This run uses the IHP SG13G2 PDK with a modified .lib file. The gates' delay, capacitance and power values were changed, so the results differ from those of the original IHP SG13G2. The other PDK files (.lef, .gds, wire RC) are unchanged.

$ cat src/rtl/matmul_accumulator_drain_pkg.sv
// Package for the accumulator/drain block.
// Holds the FSM state encoding and width helpers shared by the top, the
// row-select sub-module and the bus interface.
// Optional build macro used by this block: SWIRL_ACC_DRAIN_RELU_EN
// (ReLU clamp on the drained rows only).
package swirl_acc_pkg;

  typedef enum logic [1:0] {
    IDLE  = 2'd0,
    ACCUM = 2'd1,
    DRAIN = 2'd2
  } acc_state_e;

  // Accumulator element width: four times the operand precision.
  function automatic int acc_w(input int p);
    return 4 * p;
  endfunction

  // Index width that never collapses to zero bits (M = 1 still gets 1 bit).
  function automatic int clog2_min1(input int n);
    return (n <= 2) ? 1 : $clog2(n);
  endfunction

endpackage

$ cat src/rtl/matmul_accumulator_drain_if.sv
// Bus interface for matmul_accumulator_drain.
// Groups the job control, the tile input stream from the MMA array, the C
// operand feedback, the drained-row output stream and status/debug signals.
//   start_i, num_ktiles_i : job start and K-tile count (sampled in IDLE)
//   d_i, d_valid_i, d_ready_o : result tile stream from the array
//   c_o : accumulator fed back as the array's C operand
//   row_o, row_idx_o, row_valid_o, row_ready_i : drained row stream
//   busy_o, done_o : status; state_o : FSM state for checkers
// Handshake rule for both streams: a transfer happens on a rising clock edge
// where valid and ready are both high; the producer holds data stable while
// valid is high and ready is low, and ready never depends on valid.
// Modports: slave = this block, master = the environment driving it.
interface matmul_accumulator_drain_if
  import swirl_acc_pkg::*;
#(
  parameter int M    = 2,
  parameter int N    = 2,
  parameter int P    = 8,
  parameter int KT_W = 8
);
  localparam int ACC_W = acc_w(P);
  localparam int IW    = clog2_min1(M);

  logic                            start_i;
  logic [KT_W-1:0]                 num_ktiles_i;
  logic [M-1:0][N-1:0][ACC_W-1:0]  d_i;
  logic                            d_valid_i;
  logic                            d_ready_o;
  logic [M-1:0][N-1:0][ACC_W-1:0]  c_o;
  logic [N-1:0][ACC_W-1:0]         row_o;
  logic [IW-1:0]                   row_idx_o;
  logic                            row_valid_o;
  logic                            row_ready_i;
  logic                            busy_o;
  logic                            done_o;
  logic [1:0]                      state_o;

  modport slave (
    input  start_i, num_ktiles_i, d_i, d_valid_i, row_ready_i,
    output d_ready_o, c_o, row_o, row_idx_o, row_valid_o, busy_o, done_o,
           state_o
  );

  modport master (
    output start_i, num_ktiles_i, d_i, d_valid_i, row_ready_i,
    input  d_ready_o, c_o, row_o, row_idx_o, row_valid_o, busy_o, done_o,
           state_o
  );

endinterface

$ cat src/rtl/matmul_accumulator_drain_acc_row_select.sv
// acc_row_select: combinational row mux from the accumulator to the drain
// stream, with an optional ReLU clamp (macro SWIRL_ACC_DRAIN_RELU_EN).
//   acc     : full M x N accumulator
//   row_sel : row index to present
//   row     : selected row (clamped when the macro is defined)
module acc_row_select
  import swirl_acc_pkg::*;
#(
  parameter int M     = 2,
  parameter int N     = 2,
  parameter int ACC_W = 32,
  parameter int IW    = 1
) (
  input  logic [M-1:0][N-1:0][ACC_W-1:0] acc,
  input  logic [IW-1:0]                  row_sel,
  output logic [N-1:0][ACC_W-1:0]        row
);

  logic [N-1:0][ACC_W-1:0] sel_row;

  // Compare-and-select loop keeps the mux in range even when M is not a
  // power of two.
  always_comb begin
    sel_row = '0;
    for (int r = 0; r < M; r++) begin
      if (row_sel == IW'(r)) sel_row = acc[r];
    end
  end

`ifdef SWIRL_ACC_DRAIN_RELU_EN
  // Negative elements (sign bit set) are replaced by zero on the way out.
  always_comb begin
    row = '0;
    for (int c = 0; c < N; c++) begin
      row[c] = sel_row[c][ACC_W-1] ? '0 : sel_row[c];
    end
  end
`else
  assign row = sel_row;
`endif

endmodule

$ cat src/rtl/matmul_accumulator_drain.sv
// matmul_accumulator_drain: holds the running M x N accumulator across a job
// of K-tiles, feeds it back to the MMA array as C, then drains it one row per
// cycle on a valid/ready stream.
// Ports:
//   clk_i  : clock
//   rst_ni : synchronous active-low reset
//   bus    : matmul_accumulator_drain_if.slave (job control, tile stream,
//            C feedback, row stream, status, state_o debug)
// Optional macro: SWIRL_ACC_DRAIN_RELU_EN clamps negative drained elements
// to zero; the accumulator and c_o are never clamped.
module matmul_accumulator_drain
  import swirl_acc_pkg::*;
#(
  parameter int M    = 2,
  parameter int N    = 2,
  parameter int P    = 8,
  parameter int KT_W = 8
) (
  input  logic                         clk_i,
  input  logic                         rst_ni,
  matmul_accumulator_drain_if.slave    bus
);

  localparam int ACC_W = acc_w(P);
  localparam int IW    = clog2_min1(M);

  localparam logic [1:0] S_IDLE  = IDLE;
  localparam logic [1:0] S_ACCUM = ACCUM;
  localparam logic [1:0] S_DRAIN = DRAIN;

  logic [1:0]                     state_q;
  logic [M-1:0][N-1:0][ACC_W-1:0] acc_q;
  logic [KT_W-1:0]                ktiles_q;
  logic [KT_W-1:0]                tile_cnt_q;
  logic [IW-1:0]                  row_cnt_q;
  logic                           done_q;
  logic [N-1:0][ACC_W-1:0]        row_w;

  logic d_fire;
  logic row_fire;

  assign d_fire   = (state_q == S_ACCUM) && bus.d_valid_i;
  assign row_fire = (state_q == S_DRAIN) && bus.row_ready_i;

  always_ff @(posedge clk_i) begin
    if (!rst_ni) begin
      state_q    <= S_IDLE;
      acc_q      <= '0;
      ktiles_q   <= '0;
      tile_cnt_q <= '0;
      row_cnt_q  <= '0;
      done_q     <= 1'b0;
    end else begin
      done_q <= 1'b0;
      case (state_q)
        S_IDLE: begin
          if (bus.start_i) begin
            // A zero count runs as a single tile.
            ktiles_q   <= (bus.num_ktiles_i == '0) ? KT_W'(1) : bus.num_ktiles_i;
            acc_q      <= '0;
            tile_cnt_q <= '0;
            state_q    <= S_ACCUM;
          end
        end
        S_ACCUM: begin
          if (d_fire) begin
            // The array already added C, so the tile is loaded as-is.
            acc_q      <= bus.d_i;
            tile_cnt_q <= tile_cnt_q + KT_W'(1);
            if (tile_cnt_q == ktiles_q - KT_W'(1)) begin
              row_cnt_q <= '0;
              state_q   <= S_DRAIN;
            end
          end
        end
        S_DRAIN: begin
          if (row_fire) begin
            if (row_cnt_q == IW'(M - 1)) begin
              done_q  <= 1'b1;
              state_q <= S_IDLE;
            end else begin
              row_cnt_q <= row_cnt_q + IW'(1);
            end
          end
        end
        default: state_q <= S_IDLE;
      endcase
    end
  end

  acc_row_select #(
    .M     (M),
    .N     (N),
    .ACC_W (ACC_W),
    .IW    (IW)
  ) u_row_select (
    .acc     (acc_q),
    .row_sel (row_cnt_q),
    .row     (row_w)
  );

  assign bus.d_ready_o   = (state_q == S_ACCUM);
  assign bus.row_valid_o = (state_q == S_DRAIN);
  assign bus.row_o       = row_w;
  assign bus.row_idx_o   = row_cnt_q;
  assign bus.c_o         = acc_q;
  assign bus.busy_o      = (state_q != S_IDLE);
  assign bus.done_o      = done_q;
  assign bus.state_o     = state_q;

endmodule

$ cat src/flat_wrapper.sv
// flat-port wrapper written by rule: the top's interface ports become plain ports
module matmul_accumulator_drain_flat import swirl_acc_pkg::*;
#(
  parameter int M    = 2,
  parameter int N    = 2,
  parameter int P    = 8,
  parameter int KT_W = 8
)
  (clk_i, rst_ni, bus_start_i, bus_num_ktiles_i, bus_d_i, bus_d_valid_i, bus_row_ready_i, bus_d_ready_o, bus_c_o, bus_row_o, bus_row_idx_o, bus_row_valid_o, bus_busy_o, bus_done_o, bus_state_o);
  matmul_accumulator_drain_if #(.M(M), .N(N), .P(P), .KT_W(KT_W)) bus_i ();
  input  logic clk_i;
  input  logic rst_ni;
  input wire logic [$bits(bus_i.start_i)-1:0] bus_start_i;
  input wire logic [$bits(bus_i.num_ktiles_i)-1:0] bus_num_ktiles_i;
  input wire logic [$bits(bus_i.d_i)-1:0] bus_d_i;
  input wire logic [$bits(bus_i.d_valid_i)-1:0] bus_d_valid_i;
  input wire logic [$bits(bus_i.row_ready_i)-1:0] bus_row_ready_i;
  output wire logic [$bits(bus_i.d_ready_o)-1:0] bus_d_ready_o;
  output wire logic [$bits(bus_i.c_o)-1:0] bus_c_o;
  output wire logic [$bits(bus_i.row_o)-1:0] bus_row_o;
  output wire logic [$bits(bus_i.row_idx_o)-1:0] bus_row_idx_o;
  output wire logic [$bits(bus_i.row_valid_o)-1:0] bus_row_valid_o;
  output wire logic [$bits(bus_i.busy_o)-1:0] bus_busy_o;
  output wire logic [$bits(bus_i.done_o)-1:0] bus_done_o;
  output wire logic [$bits(bus_i.state_o)-1:0] bus_state_o;
  assign bus_i.start_i = bus_start_i;
  assign bus_i.num_ktiles_i = bus_num_ktiles_i;
  assign bus_i.d_i = bus_d_i;
  assign bus_i.d_valid_i = bus_d_valid_i;
  assign bus_i.row_ready_i = bus_row_ready_i;
  assign bus_d_ready_o = bus_i.d_ready_o;
  assign bus_c_o = bus_i.c_o;
  assign bus_row_o = bus_i.row_o;
  assign bus_row_idx_o = bus_i.row_idx_o;
  assign bus_row_valid_o = bus_i.row_valid_o;
  assign bus_busy_o = bus_i.busy_o;
  assign bus_done_o = bus_i.done_o;
  assign bus_state_o = bus_i.state_o;
  matmul_accumulator_drain #(.M(M), .N(N), .P(P), .KT_W(KT_W)) u_core (.clk_i(clk_i), .rst_ni(rst_ni), .bus(bus_i));
endmodule
$ cat config.mk
export PLATFORM = ihp-sg13g2
export DESIGN_NAME = matmul_accumulator_drain_flat
export DESIGN_NICKNAME = d
export VERILOG_FILES = /design/src/rtl/matmul_accumulator_drain_pkg.sv /design/src/rtl/matmul_accumulator_drain_if.sv /design/src/rtl/matmul_accumulator_drain_acc_row_select.sv /design/src/rtl/matmul_accumulator_drain.sv /design/src/flat_wrapper.sv
export SDC_FILE = /design/constraint.sdc
export NUM_CORES = 1
export LEC_CHECK = 0
export CAP_MARGIN = 20
export CELL_PAD_IN_SITES_DETAIL_PLACEMENT = 1
export CELL_PAD_IN_SITES_GLOBAL_PLACEMENT = 1
export CORE_AREA = 20 20 203 206
export CTS_BUF_LIST = sg13g2_buf_2
export DETAILED_ROUTE_END_ITERATION = 8
export DIE_AREA = 0 0 223 226
export DONT_BUFFER_PORTS = 1
export GPL_ROUTABILITY_DRIVEN = 0
export LIB_FILES = /design/modified/sg13g2_stdcell_typ_1p20V_25C.lib
export PLACE_DENSITY = 0.77
export RECOVER_POWER = 25
export SETUP_SLACK_MARGIN = 0.4
export SLEW_MARGIN = 10
export SYNTH_ARGS = -nofsm -noshare
export SYNTH_HDL_FRONTEND = slang
export SYNTH_HIERARCHICAL = 1
export SYNTH_SLANG_ARGS = --single-unit
export TNS_END_PERCENT = 5
$ cat constraint.sdc
create_clock -name clk_i -period 2.48 [get_ports clk_i]
set_clock_uncertainty 0.15 [all_clocks]
set_input_delay 0.248 -clock clk_i [delete_from_list [all_inputs] [get_ports clk_i]]
set_output_delay 0.248 -clock clk_i [all_outputs]
set_load 0.01 [all_outputs]
$ cat ihp-sg13g2_excerpts/config.mk
# From ihp-sg13g2/config.mk (excerpt)
# A value set with ?= is a default, which the design's own settings replace.
export DONT_USE_CELLS += \
sg13g2_lgcp_1 \
sg13g2_sighold \
sg13g2_slgcp_1 \
sg13g2_dfrbp_2
export CORE_MARGIN ?= 17.5
export PLACE_DENSITY ?= 0.65
export MIN_ROUTING_LAYER    ?= Metal2
export MAX_ROUTING_LAYER    ?= Metal5
$ cat ihp-sg13g2_excerpts/tech.lef
# From ihp-sg13g2/lef/sg13g2_tech.lef (excerpt)
LAYER Metal1
  TYPE ROUTING ;
  DIRECTION HORIZONTAL ;
  PITCH 0.42 ;
  WIDTH 0.16 ;
END Metal1
LAYER Metal2
  TYPE ROUTING ;
  DIRECTION VERTICAL ;
  PITCH 0.48 ;
  WIDTH 0.20 ;
END Metal2
LAYER Metal3
  TYPE ROUTING ;
  DIRECTION HORIZONTAL ;
  PITCH 0.42 ;
  WIDTH 0.20 ;
END Metal3
LAYER Metal4
  TYPE ROUTING ;
  DIRECTION VERTICAL ;
  PITCH 0.48 ;
  WIDTH 0.20 ;
END Metal4
LAYER Metal5
  TYPE ROUTING ;
  DIRECTION HORIZONTAL ;
  PITCH 0.42 ;
  WIDTH 0.20 ;
END Metal5
# From ihp-sg13g2/lef/sg13g2_stdcell.lef (excerpt)
SITE CoreSite
  CLASS CORE ;
  SIZE 0.48 BY 3.78 ;
END CoreSite
$ cat ihp-sg13g2_excerpts/setRC.tcl
# From ihp-sg13g2/setRC.tcl (excerpt)
# kohm/um and pF/um, for estimates until the routed wires are extracted.
set_layer_rc -layer Metal2 -resistance 2.53519E-03 -capacitance 1.69121E-04
set_layer_rc -layer Metal3 -resistance 1.54329E-03 -capacitance 1.82832E-04
set_layer_rc -layer Metal4 -resistance 6.31424E-04 -capacitance 1.66454E-04
set_layer_rc -layer Metal5 -resistance 6.84051E-04 -capacitance 8.57431E-05
set_wire_rc -signal -resistance 2.07259E-03 -capacitance 1.73072E-04
set_wire_rc -clock -resistance 2.48603E-03 -capacitance 1.44812E-04
$ cat ihp-sg13g2_excerpts/modified/cells.lib
/* modified .lib: these are not the original PDK's values */
/* Excerpt of the modified library that the flow read. Cells: for some kinds of gate, the type with
   the most total area after synthesis. It also covers part of the worst setup path after synthesis.
   Delay tables are given for some arcs of that path, cut to the rows and columns near its slews and
   loads. The other tables are samples, cut to their first index points. Everything else is left
   out. */
/* /design/modified/sg13g2_stdcell_typ_1p20V_25C.lib (modified) */
library (sg13g2_stdcell_typ_1p20V_25C) {
  delay_model : table_lookup;
  capacitive_load_unit (1,pf);
  leakage_power_unit : "1pW";
  time_unit : "1ns";
  voltage_unit : "1V";
  nom_voltage : 1.2;
  power_lut_template (POWER_7x7ds1) {
    variable_1 : input_transition_time;
    variable_2 : total_output_net_capacitance;
  }
  lu_table_template (TIMING_DELAY_7x7ds1) {
    variable_1 : input_net_transition;
    variable_2 : total_output_net_capacitance;
  }
  power_lut_template (passive_POWER_7x1ds1) {
    variable_1 : input_transition_time;
  }
  cell (sg13g2_a21oi_1) {
    area : 9.072;
    pin (Y) {
      direction : "output";
      function : "!((A1*A2)+B1)";
      max_capacitance : 0.3;
      timing () {
        related_pin : "A1";
        timing_sense : negative_unate;
        timing_type : combinational;
        cell_rise (TIMING_DELAY_7x7ds1) {
          index_1 ("0.0186, 0.0966");
          index_2 ("0.001, 0.0234, 0.039");
          values ( \
            "0.0516012, 0.196573, 0.29561", \
            "0.0799126, 0.232278, 0.331781" \
          );
        }
      }
    }
    pin (A1) {
      direction : "input";
      capacitance : 0.00244128;
    }
    pin (A2) {
      direction : "input";
      capacitance : 0.00247009;
    }
    pin (B1) {
      direction : "input";
      capacitance : 0.00233141;
    }
  }
  cell (sg13g2_a22oi_1) {
    area : 10.8486;
    cell_leakage_power : 70.8212;
    pin (Y) {
      direction : "output";
      function : "!((A1*A2)+(B1*B2))";
      max_capacitance : 0.3;
      internal_power () {
        related_pin : "B2";
        rise_power (POWER_7x7ds1) {
          index_1 ("0.0186, 0.0966");
          index_2 ("0.001, 0.0234");
          values ( \
            "0.00416912, 0.0045628", \
            "0.00374248, 0.00419849" \
          );
        }
      }
    }
    pin (A1) {
      direction : "input";
      capacitance : 0.00251392;
    }
    pin (A2) {
      direction : "input";
      capacitance : 0.00250751;
    }
    pin (B1) {
      direction : "input";
      capacitance : 0.00246067;
    }
    pin (B2) {
      direction : "input";
      capacitance : 0.00244247;
    }
  }
  cell (sg13g2_and2_1) {
    area : 9.072;
    cell_leakage_power : 66.0528;
    pin (X) {
      direction : "output";
      function : "(A*B)";
      max_capacitance : 0.3;
      timing () {
        related_pin : "A";
        timing_sense : positive_unate;
        timing_type : combinational;
        cell_rise (TIMING_DELAY_7x7ds1) {
          index_1 ("0.0186, 0.0966");
          index_2 ("0.001, 0.0234, 0.039");
          values ( \
            "0.123313, 0.251253, 0.33254", \
            "0.183186, 0.312936, 0.394082" \
          );
        }
      }
    }
    pin (A) {
      direction : "input";
      capacitance : 0.00292394;
    }
    pin (B) {
      direction : "input";
      capacitance : 0.00291654;
    }
  }
  cell (sg13g2_buf_16) {
    area : 45.36;
    cell_leakage_power : 761.965;
    pin (X) {
      direction : "output";
      function : "A";
      max_capacitance : 4.8;
    }
    pin (A) {
      direction : "input";
      capacitance : 0.0158564;
    }
  }
  cell (sg13g2_buf_2) {
    area : 9.072;
    pin (X) {
      direction : "output";
      function : "A";
      max_capacitance : 0.6;
      timing () {
        related_pin : "A";
        timing_sense : positive_unate;
        timing_type : combinational;
        cell_rise (TIMING_DELAY_7x7ds1) {
          index_1 ("0.0186, 0.0966");
          index_2 ("0.001, 0.0468");
          values ( \
            "0.0897093, 0.201923", \
            "0.149613, 0.263557" \
          );
        }
      }
    }
    pin (A) {
      direction : "input";
      capacitance : 0.00243591;
    }
  }
  cell (sg13g2_dfrbpq_1) {
    area : 48.9888;
    cell_leakage_power : 239.943;
    pin (Q) {
      direction : "output";
      function : "IQ";
      max_capacitance : 0.3;
      timing () {
        related_pin : "CLK";
        timing_sense : non_unate;
        timing_type : rising_edge;
        cell_rise (TIMING_DELAY_7x7ds1) {
          index_1 ("0.0186, 0.0966, 0.174");
          index_2 ("0.0234, 0.039, 0.0648");
          values ( \
            "0.440896, 0.527095, 0.670117", \
            "0.516807, 0.603237, 0.745546", \
            "0.567647, 0.654055, 0.796342" \
          );
        }
      }
    }
    pin (CLK) {
      direction : "input";
      capacitance : 0.00288047;
      internal_power () {
        rise_power (passive_POWER_7x1ds1) {
          index_1 ("0.0186, 0.0966, 0.174");
          values ( \
            "0.00872697, 0.0084218, 0.00844265" \
          );
        }
      }
    }
    pin (D) {
      direction : "input";
      capacitance : 0.0014764;
    }
    pin (RESET_B) {
      direction : "input";
      capacitance : 0.00529013;
    }
    ff (IQ,IQN) {
      clear : "RESET_B'";
      clocked_on : "CLK";
      next_state : "D";
    }
  }
  cell (sg13g2_inv_1) {
    area : 5.4432;
    cell_leakage_power : 29.6115;
    pin (Y) {
      direction : "output";
      function : "!(A)";
      max_capacitance : 0.3;
    }
    pin (A) {
      direction : "input";
      capacitance : 0.00352696;
    }
  }
  cell (sg13g2_inv_2) {
    area : 7.2576;
    pin (Y) {
      direction : "output";
      function : "!(A)";
      max_capacitance : 0.6;
      timing () {
        related_pin : "A";
        timing_sense : negative_unate;
        timing_type : combinational;
        cell_fall (TIMING_DELAY_7x7ds1) {
          index_1 ("0.0186, 0.0966, 0.174, 0.3294");
          index_2 ("0.001, 0.0468");
          values ( \
            "0.0273384, 0.113234", \
            "0.0540646, 0.185253", \
            "0.0678803, 0.23888", \
            "0.0852138, 0.318964" \
          );
        }
      }
    }
    pin (A) {
      direction : "input";
      capacitance : 0.0069801;
    }
  }
  cell (sg13g2_mux2_1) {
    area : 18.144;
    cell_leakage_power : 177.364;
    pin (X) {
      direction : "output";
      function : "(!S*A0)+(S*A1)";
      max_capacitance : 0.3;
      timing () {
        related_pin : "A0";
        timing_sense : positive_unate;
        timing_type : combinational;
        cell_rise (TIMING_DELAY_7x7ds1) {
          index_1 ("0.0186, 0.0966, 0.174");
          index_2 ("0.001, 0.0234, 0.039");
          values ( \
            "0.150859, 0.28571, 0.370472", \
            "0.218673, 0.354159, 0.439105", \
            "0.26482, 0.402011, 0.487231" \
          );
        }
      }
      internal_power () {
        related_pin : "S";
        rise_power (POWER_7x7ds1) {
          index_1 ("0.0186, 0.0966, 0.174");
          index_2 ("0.001, 0.0234");
          values ( \
            "0.00762449, 0.00794419", \
            "0.00754776, 0.00785125", \
            "0.00752155, 0.00776557" \
          );
        }
      }
    }
    pin (A0) {
      direction : "input";
      capacitance : 0.00342008;
    }
    pin (A1) {
      direction : "input";
      capacitance : 0.00354807;
    }
    pin (S) {
      direction : "input";
      capacitance : 0.00621188;
    }
  }
  cell (sg13g2_nand2_1) {
    area : 7.2576;
    cell_leakage_power : 56.8719;
    pin (Y) {
      direction : "output";
      function : "!(A*B)";
      max_capacitance : 0.3;
      timing () {
        related_pin : "B";
        timing_sense : negative_unate;
        timing_type : combinational;
        cell_fall (TIMING_DELAY_7x7ds1) {
          index_1 ("0.0186, 0.0966, 0.174, 0.3294");
          index_2 ("0.001, 0.0234, 0.039");
          values ( \
            "0.0522407, 0.190981, 0.28587", \
            "0.0889447, 0.245939, 0.341997", \
            "0.110217, 0.292575, 0.393363", \
            "0.137576, 0.368903, 0.482304" \
          );
        }
      }
    }
    pin (A) {
      direction : "input";
      capacitance : 0.00320338;
    }
    pin (B) {
      direction : "input";
      capacitance : 0.00330571;
    }
  }
  cell (sg13g2_nor2_1) {
    area : 7.2576;
    cell_leakage_power : 60.5342;
    pin (Y) {
      direction : "output";
      function : "!(A+B)";
      max_capacitance : 0.3;
      timing () {
        related_pin : "A";
        timing_sense : negative_unate;
        timing_type : combinational;
        cell_rise (TIMING_DELAY_7x7ds1) {
          index_1 ("0.0186, 0.0966, 0.174");
          index_2 ("0.001, 0.0234");
          values ( \
            "0.0763452, 0.314709", \
            "0.119411, 0.371353", \
            "0.142812, 0.420777" \
          );
        }
      }
    }
    pin (A) {
      direction : "input";
      capacitance : 0.00331434;
    }
    pin (B) {
      direction : "input";
      capacitance : 0.00318178;
    }
  }
  cell (sg13g2_o21ai_1) {
    area : 9.072;
    cell_leakage_power : 58.2544;
    pin (Y) {
      direction : "output";
      function : "!((A1+A2)*B1)";
      max_capacitance : 0.3;
      timing () {
        related_pin : "A1";
        timing_sense : negative_unate;
        timing_type : combinational;
        cell_rise (TIMING_DELAY_7x7ds1) {
          index_1 ("0.0186, 0.0966, 0.174");
          index_2 ("0.001, 0.0234, 0.039");
          values ( \
            "0.115636, 0.386875, 0.572602", \
            "0.164953, 0.442935, 0.629153", \
            "0.197019, 0.490913, 0.677812" \
          );
        }
      }
    }
    pin (A1) {
      direction : "input";
      capacitance : 0.00397843;
    }
    pin (A2) {
      direction : "input";
      capacitance : 0.00394191;
    }
    pin (B1) {
      direction : "input";
      capacitance : 0.00378736;
    }
  }
  cell (sg13g2_or4_1) {
    area : 14.5152;
    cell_leakage_power : 44.6792;
    pin (X) {
      direction : "output";
      function : "(A+B+C+D)";
      max_capacitance : 0.3;
      timing () {
        related_pin : "A";
        timing_sense : positive_unate;
        timing_type : combinational;
        cell_rise (TIMING_DELAY_7x7ds1) {
          index_1 ("0.0186, 0.0966, 0.174");
          index_2 ("0.001, 0.0234, 0.039");
          values ( \
            "0.087815, 0.178348, 0.235789", \
            "0.143819, 0.234153, 0.291613", \
            "0.182519, 0.274459, 0.331709" \
          );
        }
      }
    }
    pin (A) {
      direction : "input";
      capacitance : 0.00284664;
    }
    pin (B) {
      direction : "input";
      capacitance : 0.00274687;
    }
    pin (C) {
      direction : "input";
      capacitance : 0.00271083;
    }
    pin (D) {
      direction : "input";
      capacitance : 0.00262052;
    }
  }
  cell (sg13g2_tiehi) {
    area : 7.2576;
    cell_leakage_power : 42.3883;
    pin (L_HI) {
      direction : "output";
      function : "1";
    }
  }
  cell (sg13g2_xnor2_1) {
    area : 14.5152;
    cell_leakage_power : 89.5928;
    pin (Y) {
      direction : "output";
      function : "!(A^B)";
      max_capacitance : 0.3;
      timing () {
        related_pin : "A";
        timing_sense : non_unate;
        timing_type : combinational;
        cell_rise (TIMING_DELAY_7x7ds1) {
          index_1 ("0.0186, 0.0966");
          index_2 ("0.001, 0.0234");
          values ( \
            "0.0951932, 0.326226", \
            "0.143391, 0.38252" \
          );
        }
      }
    }
    pin (A) {
      direction : "input";
      capacitance : 0.00545314;
    }
    pin (B) {
      direction : "input";
      capacitance : 0.00493566;
    }
  }
}
The following results are with the modified .lib, not the original.
# After elaboration in Yosys (flattened, before gate mapping)

Cells that the tools add are included.

Flip-flop bits (word level): 148
Output and inout bits: 199
Logic and storage cells: 52
Input port bits: 141

$add $sub $neg: 3
Reduce and logical (&&, ||, !) cells: 12
Equality and inequality tests: 8
Muxes and demuxes: 20

Operators with widths:

| kind                                                                   | number |
|---|---|
| 128-bit 2-to-1 mux                                                     | 2 |
| 128-bit one-hot mux with 2 select lines                                | 1 |
| 64-bit 2-to-1 mux                                                      | 1 |
| 8-bit 2-to-1 mux                                                       | 3 |
| 8-bit one-hot mux with 2 select lines                                  | 1 |
| 2-bit 2-to-1 mux                                                       | 5 |
| 8-bit by 1-bit adder with 8-bit output (second input constant)         | 1 |
| 8-bit equality test                                                    | 1 |
| 8-bit logical NOT                                                      | 1 |
| 2-bit by 1-bit != test with 1-bit output (second input constant)       | 4 |
| 8-bit by 1-bit subtractor with 8-bit output (second input constant)    | 1 |
| 2-bit one-hot mux with 3 select lines                                  | 1 |
| 3-bit AND reduction                                                    | 2 |
| 2-bit nonzero test                                                     | 3 |
| 1-bit 2-to-1 mux                                                       | 5 |
| 5-bit AND reduction                                                    | 1 |
| 4-bit AND reduction                                                    | 1 |
| 2-bit by 1-bit equality test with 1-bit output (second input constant) | 1 |
| 2-bit equality test (second input constant)                            | 1 |
| 1-bit logical AND                                                      | 2 |
| 2-bit logical NOT                                                      | 1 |
| 2-bit != test (second input constant)                                  | 1 |
| 1-bit one-hot mux with 2 select lines                                  | 1 |
| 2-bit AND reduction                                                    | 1 |
| 1-bit adder (second input constant)                                    | 1 |

# Depth between registers and ports, before layout

Depth after elaboration: 5
Mapped depth: 9
Gate-level depth less buffers: 6

# Cells and area by module

The synthesis kept the hierarchy.

Modules (own cells, without submodules):

| module                   | times used | area each (sq um) | cells an instance | seq. area each (sq um) |
|---|---|---|---|---|
| matmul_accumulator_drain | 1          | 11754.3           | 643               | 7250.3 |
| acc_row_select           | 1          | 1486.0            | 71                | 0.0 |

# Worst setup path after synthesis

Ideal clock, no wire load.

Path kind: register to register
Start point: register u_core.state_q[1] (netlist: u_core/bus.state_o[1])
End point: register u_core.acc_q, in the netlist u_core/bus.c_o[95]
Data arrival time: 1.752 ns
Path buffers: 4
Setup slack: 0.319 ns
Data required time: 2.071 ns
Stages on the path, launching flop included: 10
Period minus slack after synthesis: 2.161 ns
Library setup time: 0.259 ns
Path through: dfrbpq_1 -> nand2b_1 -> buf_2 -> inv_2 -> a22oi_1 -> buf_2 -> buf_8 -> buf_2 -> nand2_1 -> a21oi_1

Word-level cells in the longest chain between the ends: 4
Elaborated cells between the ends (all ways): 8
Classes of those cells: eq/ne (3); mux (1); reduce/logical (4)

RTL lines:

| element                                            | line                                                           | text |
|---|---|---|
| start: declaration                                 | matmul_accumulator_drain.sv:31                                 | `logic [1:0] state_q;` |
| start signal: assignment                           | matmul_accumulator_drain.sv:47                                 | `state_q <= S_IDLE;` |
| start signal: assignment                           | matmul_accumulator_drain.sv:62                                 | `state_q <= S_ACCUM;` |
| start signal: assignment                           | matmul_accumulator_drain.sv:72                                 | `state_q <= S_DRAIN;` |
| 2-bit by 1-bit equality test with 1-bit output     | matmul_accumulator_drain.sv:42, matmul_accumulator_drain.sv:55 |  |
| 1-bit logical AND                                  | matmul_accumulator_drain.sv:42                                 | `assign d_fire = (state_q == S_ACCUM) && bus.d_valid_i;` |
| 2-bit by 1-bit != test with 1-bit output (no line) | --                                                             |  |
| 3-bit AND reduction (no line)                      | --                                                             |  |
| end signal: assignment                             | matmul_accumulator_drain.sv:68                                 | `acc_q <= bus.d_i;` |
| end: declaration                                   | matmul_accumulator_drain.sv:32                                 | `logic [M-1:0][N-1:0][ACC_W-1:0] acc_q;` |

Parallel ways exist; a longest one is shown, timed or not.
A chain may end at the register's enable or synchronous reset.

# Final worst setup path

Start point: register u_core.row_cnt_q (netlist: u_core/bus.row_idx_o)
End point: output bus_row_o[27]

Word-level cells in the longest chain between the ends: 1

RTL lines:

| element                  | line                                          | text |
|---|---|---|
| start: declaration       | matmul_accumulator_drain.sv:35                | `logic [IW-1:0] row_cnt_q;` |
| start signal: assignment | matmul_accumulator_drain.sv:82                | `row_cnt_q <= row_cnt_q + IW'(1);` |
| 64-bit 2-to-1 mux        | matmul_accumulator_drain_acc_row_select.sv:26 | `if (row_sel == IW'(r)) sel_row = acc[r];` |
| end: declaration         | flat_wrapper.sv:20                            | `output wire logic [$bits(bus_i.row_o)-1:0] bus_row_o;` |

No other way between the ends.

# The excerpt's cells in the synthesized netlist

Instances and area:

| library cell     | number | area (sq um) |
|---|---|---|
| dfrbpq_1         | 148    | 7250.3 |
| mux2_1           | 61     | 1106.8 |
| a22oi_1          | 80     | 867.9 |
| nor2_1           | 88     | 638.7 |
| a21oi_1          | 69     | 626.0 |
| nand2_1          | 74     | 537.1 |
| buf_16           | 7      | 317.5 |
| buf_2            | 25     | 226.8 |
| o21ai_1          | 12     | 108.9 |
| and2_1           | 5      | 45.4 |
| xnor2_1          | 3      | 43.5 |
| or4_1            | 2      | 29.0 |
| inv_1            | 5      | 27.2 |
| inv_2            | 2      | 14.5 |
| tiehi            | 1      | 7.3 |
| other types (21) | 132    | 1393.5 |
| all cells        | 714    | 13240.3 |

# Slew, load and delay along the worst setup path after synthesis

Ideal clock, no wire load.

Path kind: register to register
Launch clock arrival: 0.0000 ns

Arcs:

| library cell | arc      | edge in and out | input slew (ns) | fanout | load (pF) | cell delay (ns) |
|---|---|---|---|---|---|---|
| dfrbpq_1     | CLK to Q | rise to rise    | 0.0000          | 5      | 0.0238    | 0.4250 |
| nand2b_1     | A_N to Y | rise to rise    | 0.2084          | 1      | 0.0025    | 0.1750 |
| buf_2        | A to X   | rise to rise    | 0.0796          | 7      | 0.0267    | 0.2003 |
| inv_2        | A to Y   | rise to fall    | 0.1062          | 7      | 0.0173    | 0.1043 |
| a22oi_1      | A2 to Y  | fall to rise    | 0.0743          | 1      | 0.0025    | 0.1008 |
| buf_2        | A to X   | rise to rise    | 0.0840          | 8      | 0.0244    | 0.1980 |
| buf_8        | A to X   | rise to rise    | 0.0995          | 10     | 0.0281    | 0.1686 |
| buf_2        | A to X   | rise to rise    | 0.0497          | 10     | 0.0344    | 0.1958 |
| nand2_1      | B to Y   | rise to fall    | 0.1286          | 1      | 0.0025    | 0.1087 |
| a21oi_1      | A1 to Y  | fall to rise    | 0.0764          | 1      | 0.0015    | 0.0757 |

Data arrival time: 1.7522 ns
Data required time: 2.0712 ns
Setup slack: 0.3189 ns

The following results are with the modified .lib, not the original.
==> results.tsv <==
stage	metric	value	unit
floorplan	start_util	40.0	%
drt	via_count	6944	
timing	final_period_minus_worst_setup_slack	2.59	ns
finish	area_occupied_by_registers	7260	um^2
setup_path	r2r_end	u_core/bus.c_o[124]$_SDFFE_PN0P_	
setup_path	r2r_slack	-0.06	ns
finish	finished_core_util	56.3	%
hold_path	min_path_type	in -> reg	
clocking	cts_num_sinks	148	
clocking	htreeDepth	5	
setup_path	critical_path_buf_inv_count	4	
synthesis	synthesis.instances	714	
clocking	clk_root_buffer_cell	sg13g2_buf_2	
drt	detail_route.vias_per_cell	6.22	
synthesis	synth-seq-area-share	54.8	%
setup_path	cp_data_arrival_time	2.19	ns
setup_path	cp-start-kind	flop	
grt	overall_fraction_of_global_route_tracks_in_use	11.0	%
finish	areaGrowthSynthToFinish	40.8	%
power	p_per_area	236	nW/um^2
grt	grt_max_degree	17	
finish	multi_input_combinational_cell_area	5110	um^2
grt	antenna_found_initial	0	
setup_path	timing.critical_path.cells	buf_8 -> buf_16 -> buf_16 -> buf_16 -> mux2_2	
power	power.leakage	642	nW
outcome	result_of_the_run	finished with violations	
clocking	clkLatencyLatePin	0.75	ns
floorplan	die_footprint	50400	um^2
timing	slew_violations	0	
drt	mean_routed_wirelength_per_cell	39.2	um
setup_path	worst_setup_path_end_kind	output pin	
placed_design	dpl.hpwl	29600	um
synthesis	postSynthRegisterBits	148	
timing	tightest_slew	0.397	ns
drt	dr.pass1.iters	5	
finish	diodes	0	
synthesis	syn_avg_cell_area	18.5	um^2
power	cellInternalPower	3.37	mW
setup_path	timing.setup.critical_path_class	reg -> out	
power	max-vdd-ir-drop	2.90	mV
clocking	clock_tree_from_tritoncts	done	
placed_design	dpl.cell_count	907	
finish	fin_nets	1248	
finish	layout.cells.most_common_list	sg13g2_tiehi (148), sg13g2_dfrbpq_1 (142), sg13g2_dlygate4sd3_1 (142)	
setup_path	reg2reg_from	u_core/bus.state_o[1]$_SDFFE_PN0P_	
outcome	failed_checks	fanout limit, setup timing	
clocking	cts_max_path_buffers	3	
timing	drv_fanout	1	
timing	fmax	0.386	GHz
timing	slew_headroom	84.2	%
setup_path	worstRegToRegCells	8	
setup_path	required	2.08	ns
run	max_cap_viol_count	0	
setup_path	critical_path.max_fanout	8	
power	pwr-share-seq	60.5	%
drt	detailedRoute.firstIterationViolations	534	
grt	vias_in_the_first_global_route	7128	
setup_path	worst_path_most_repeated_cell	sg13g2_buf_16	
finish	final_common_cell	sg13g2_tiehi	
grt	grt_overflow	0	
timing	hold_violations	0	
clocking	numCtsBuffers	49	
finish	filler_cell_count_in_the_final_layout	2088	
timing	setup_slack	-0.112	ns
power	total_switching_power	1.03	mW
grt	global_route_wire_length_before_repair	61700	um
setup_path	worst_setup_path_endpoint	bus_row_o[27]	
power	power.share.combinational	15.7	%
floorplan	cell_rows	48	
finish	final_layout_size_suffix_gt1_share	15.5	%
setup_path	crit_family	buffers and inverters	
synthesis	netlist-cell-type-count	36	
clocking	cts.reportedPaths.clkPinSlew	0.09	ns
timing	period_utilization_post_route	105	%
floorplan	die-width	223	um
drt	route.detailed.drc	0	
finish	final-instance-count-excl-fill	1117	
floorplan	nWellTaps	0	
placed_design	port_buffers	0	
synthesis	yosysWarningCount	5	
floorplan	ioPinCount	340	
synthesis	post_syn_area	13200	um^2
drt	ant_nets	0	
power	sw_frac_of_total	23.4	%
timing	final_setup_vio_count	57	
floorplan	core_area	33100	um^2
timing	grt_setup_unrepaired	yes	
setup_path	timing.critical_path.slowest_cell_delay	0.47	ns
drt	routed_wirelength	43800	um
setup_path	startpoint	u_core/bus.row_idx_o$_SDFFE_PN0P_	
timing	timing.setup.tns	-3.72	ns
power	share_clk_of_total_power	23.7	%
floorplan	die_y	226	um
setup_path	worstSetupPathDepth	5	
setup_path	cp_slowest_cell	sg13g2_dfrbpq_2	
## metrics by stage
step	worst slack (ns)	total power, mW	hold WS (ns)	instance area, um^2
final	-0.112	4.40	0.115	18600
after CTS	-0.191	4.30	0.0495	18100
after global placement	0.0716	3.13	0.267	14700
after floorplan	0.369	2.97	0.263	14300
after detailed placement	0.00619	3.14	0.258	14700
after global routing	-0.320	4.57	0.00346	18600
## flip-flops by register name, summed over array words and instances, names as in the netlist
| signal | cells |
|---|---|
| u_core/bus.done_o | 1 |
| u_core/tile_cnt_q | 8 |
| u_core/bus.state_o | 2 |
| u_core/bus.row_idx_o | 1 |
| u_core/bus.c_o | 128 |
| u_core/ktiles_q | 8 |
## worst min-delay path by stage
stage                        start                              end  depth (start not counted)
4_1_cts                bus_d_i[24]  u_core/bus.c_o[24]$_SDFFE_PN0P_                          3
6_report       bus_num_ktiles_i[0]  u_core/ktiles_q[0]$_SDFFE_PN0P_                          3
5_1_grt        bus_num_ktiles_i[2]  u_core/ktiles_q[2]$_SDFFE_PN0P_                          3
3_5_place_dp                rst_ni  u_core/ktiles_q[0]$_SDFFE_PN0P_                          2
2_1_floorplan  bus_num_ktiles_i[1]  u_core/ktiles_q[1]$_SDFFE_PN0P_                          2
3_3_place_gp   bus_num_ktiles_i[2]  u_core/ktiles_q[2]$_SDFFE_PN0P_                          2
## layout make-up
type | instances | area share, %
Clock buffer | 49 | 2.38
Clock inverter | 12 | 0.350
Inverter | 7 | 0.243
Multi-Input combinational cell | 490 | 27.4
Sequential cell | 148 | 38.9
Tie cell | 148 | 5.76
Timing Repair Buffer | 263 | 24.9
## logic make-up after synthesis
group / after synthesis / share of synthesized area [%]
buffers and inverters: 75 / 7.32
flip-flops: 148 / 54.8
AO/OA/AOI/OAI: 166 / 12.6
XOR/XNOR: 5 / 0.548
other: 1 / 0.0548
multiplexers: 65 / 8.96
AND/OR/NAND/NOR: 254 / 15.7
## tightest hold or removal path: cells and delay by family
kind / cells / cell delay [ns]
buffers and inverters: 1 / 0.59
AOI/OAI and AO/OA: 2 / 0.13
## timing repair
item | 4_1_cts | 5_1_grt
setup endpoints to repair | 210 | 210
pin swaps | 60 | 8
setup buffers | 6 | 1
resized for setup | 67 | 66
hold buffers | 140 | 2
hold endpoints to repair | 146 | 2
## Yosys cell counts
cell type        instances  area share, %
sg13g2_a21oi_1          69            4.7
sg13g2_nand3b_1          3           0.29
sg13g2_xnor2_1           3           0.33
sg13g2_or4_1             2           0.22
sg13g2_nor4_1            3           0.25
sg13g2_o21ai_1          12           0.82
sg13g2_and2_1            5           0.34
sg13g2_buf_16            7            2.4
sg13g2_and3_1            2           0.19
sg13g2_xor2_1            2           0.22
sg13g2_and4_1            1           0.11
sg13g2_mux2_2            4           0.60
sg13g2_buf_8             7            1.2
sg13g2_or2_1             2           0.14
sg13g2_nor3_2            1           0.12
sg13g2_buf_4             1           0.11
sg13g2_a21o_1            2           0.19
sg13g2_dfrbpq_1        148             55
sg13g2_a221oi_1          3           0.33
sg13g2_nand4_1           3           0.25
sg13g2_tiehi             1          0.055
sg13g2_nor2b_1           3           0.21
sg13g2_inv_2             2           0.11
sg13g2_or3_1             1          0.096
sg13g2_a22oi_1          80            6.6
sg13g2_nand3_1          57            3.9
sg13g2_nor4_2            1           0.16
sg13g2_nor3_1            2           0.14
sg13g2_nor2_2            2           0.16
sg13g2_mux2_1           61            8.4
sg13g2_nand2b_1          4           0.27
sg13g2_inv_1             5           0.21
sg13g2_buf_1            28            1.5
sg13g2_buf_2            25            1.7
sg13g2_nand2_1          74            4.1
sg13g2_nor2_1           88            4.8
## power by group through the flow
stage / clock network, mW / registers (mW) / logic (mW)
floorplan: 0 / 2.70 / 0.273
global placement: 0 / 2.73 / 0.402
detailed placement: 0 / 2.73 / 0.411
CTS: 1.03 / 2.66 / 0.607
global route: 1.17 / 2.67 / 0.740
finish: 1.04 / 2.66 / 0.692
## routing by layer
| layer | vias up | track usage, % | routed length [um] |
|---|---|---|---|
| Metal1 | 3291 | - | - |
| Metal2 | 3433 | 29.9 | 25000 |
| Metal3 | 220 | 15.1 | 17100 |
| Metal4 | 0 | 0.663 | 1730 |
| Metal5 | - | 0 | 0 |
Note: power is estimated with default switching activity, not from simulation.
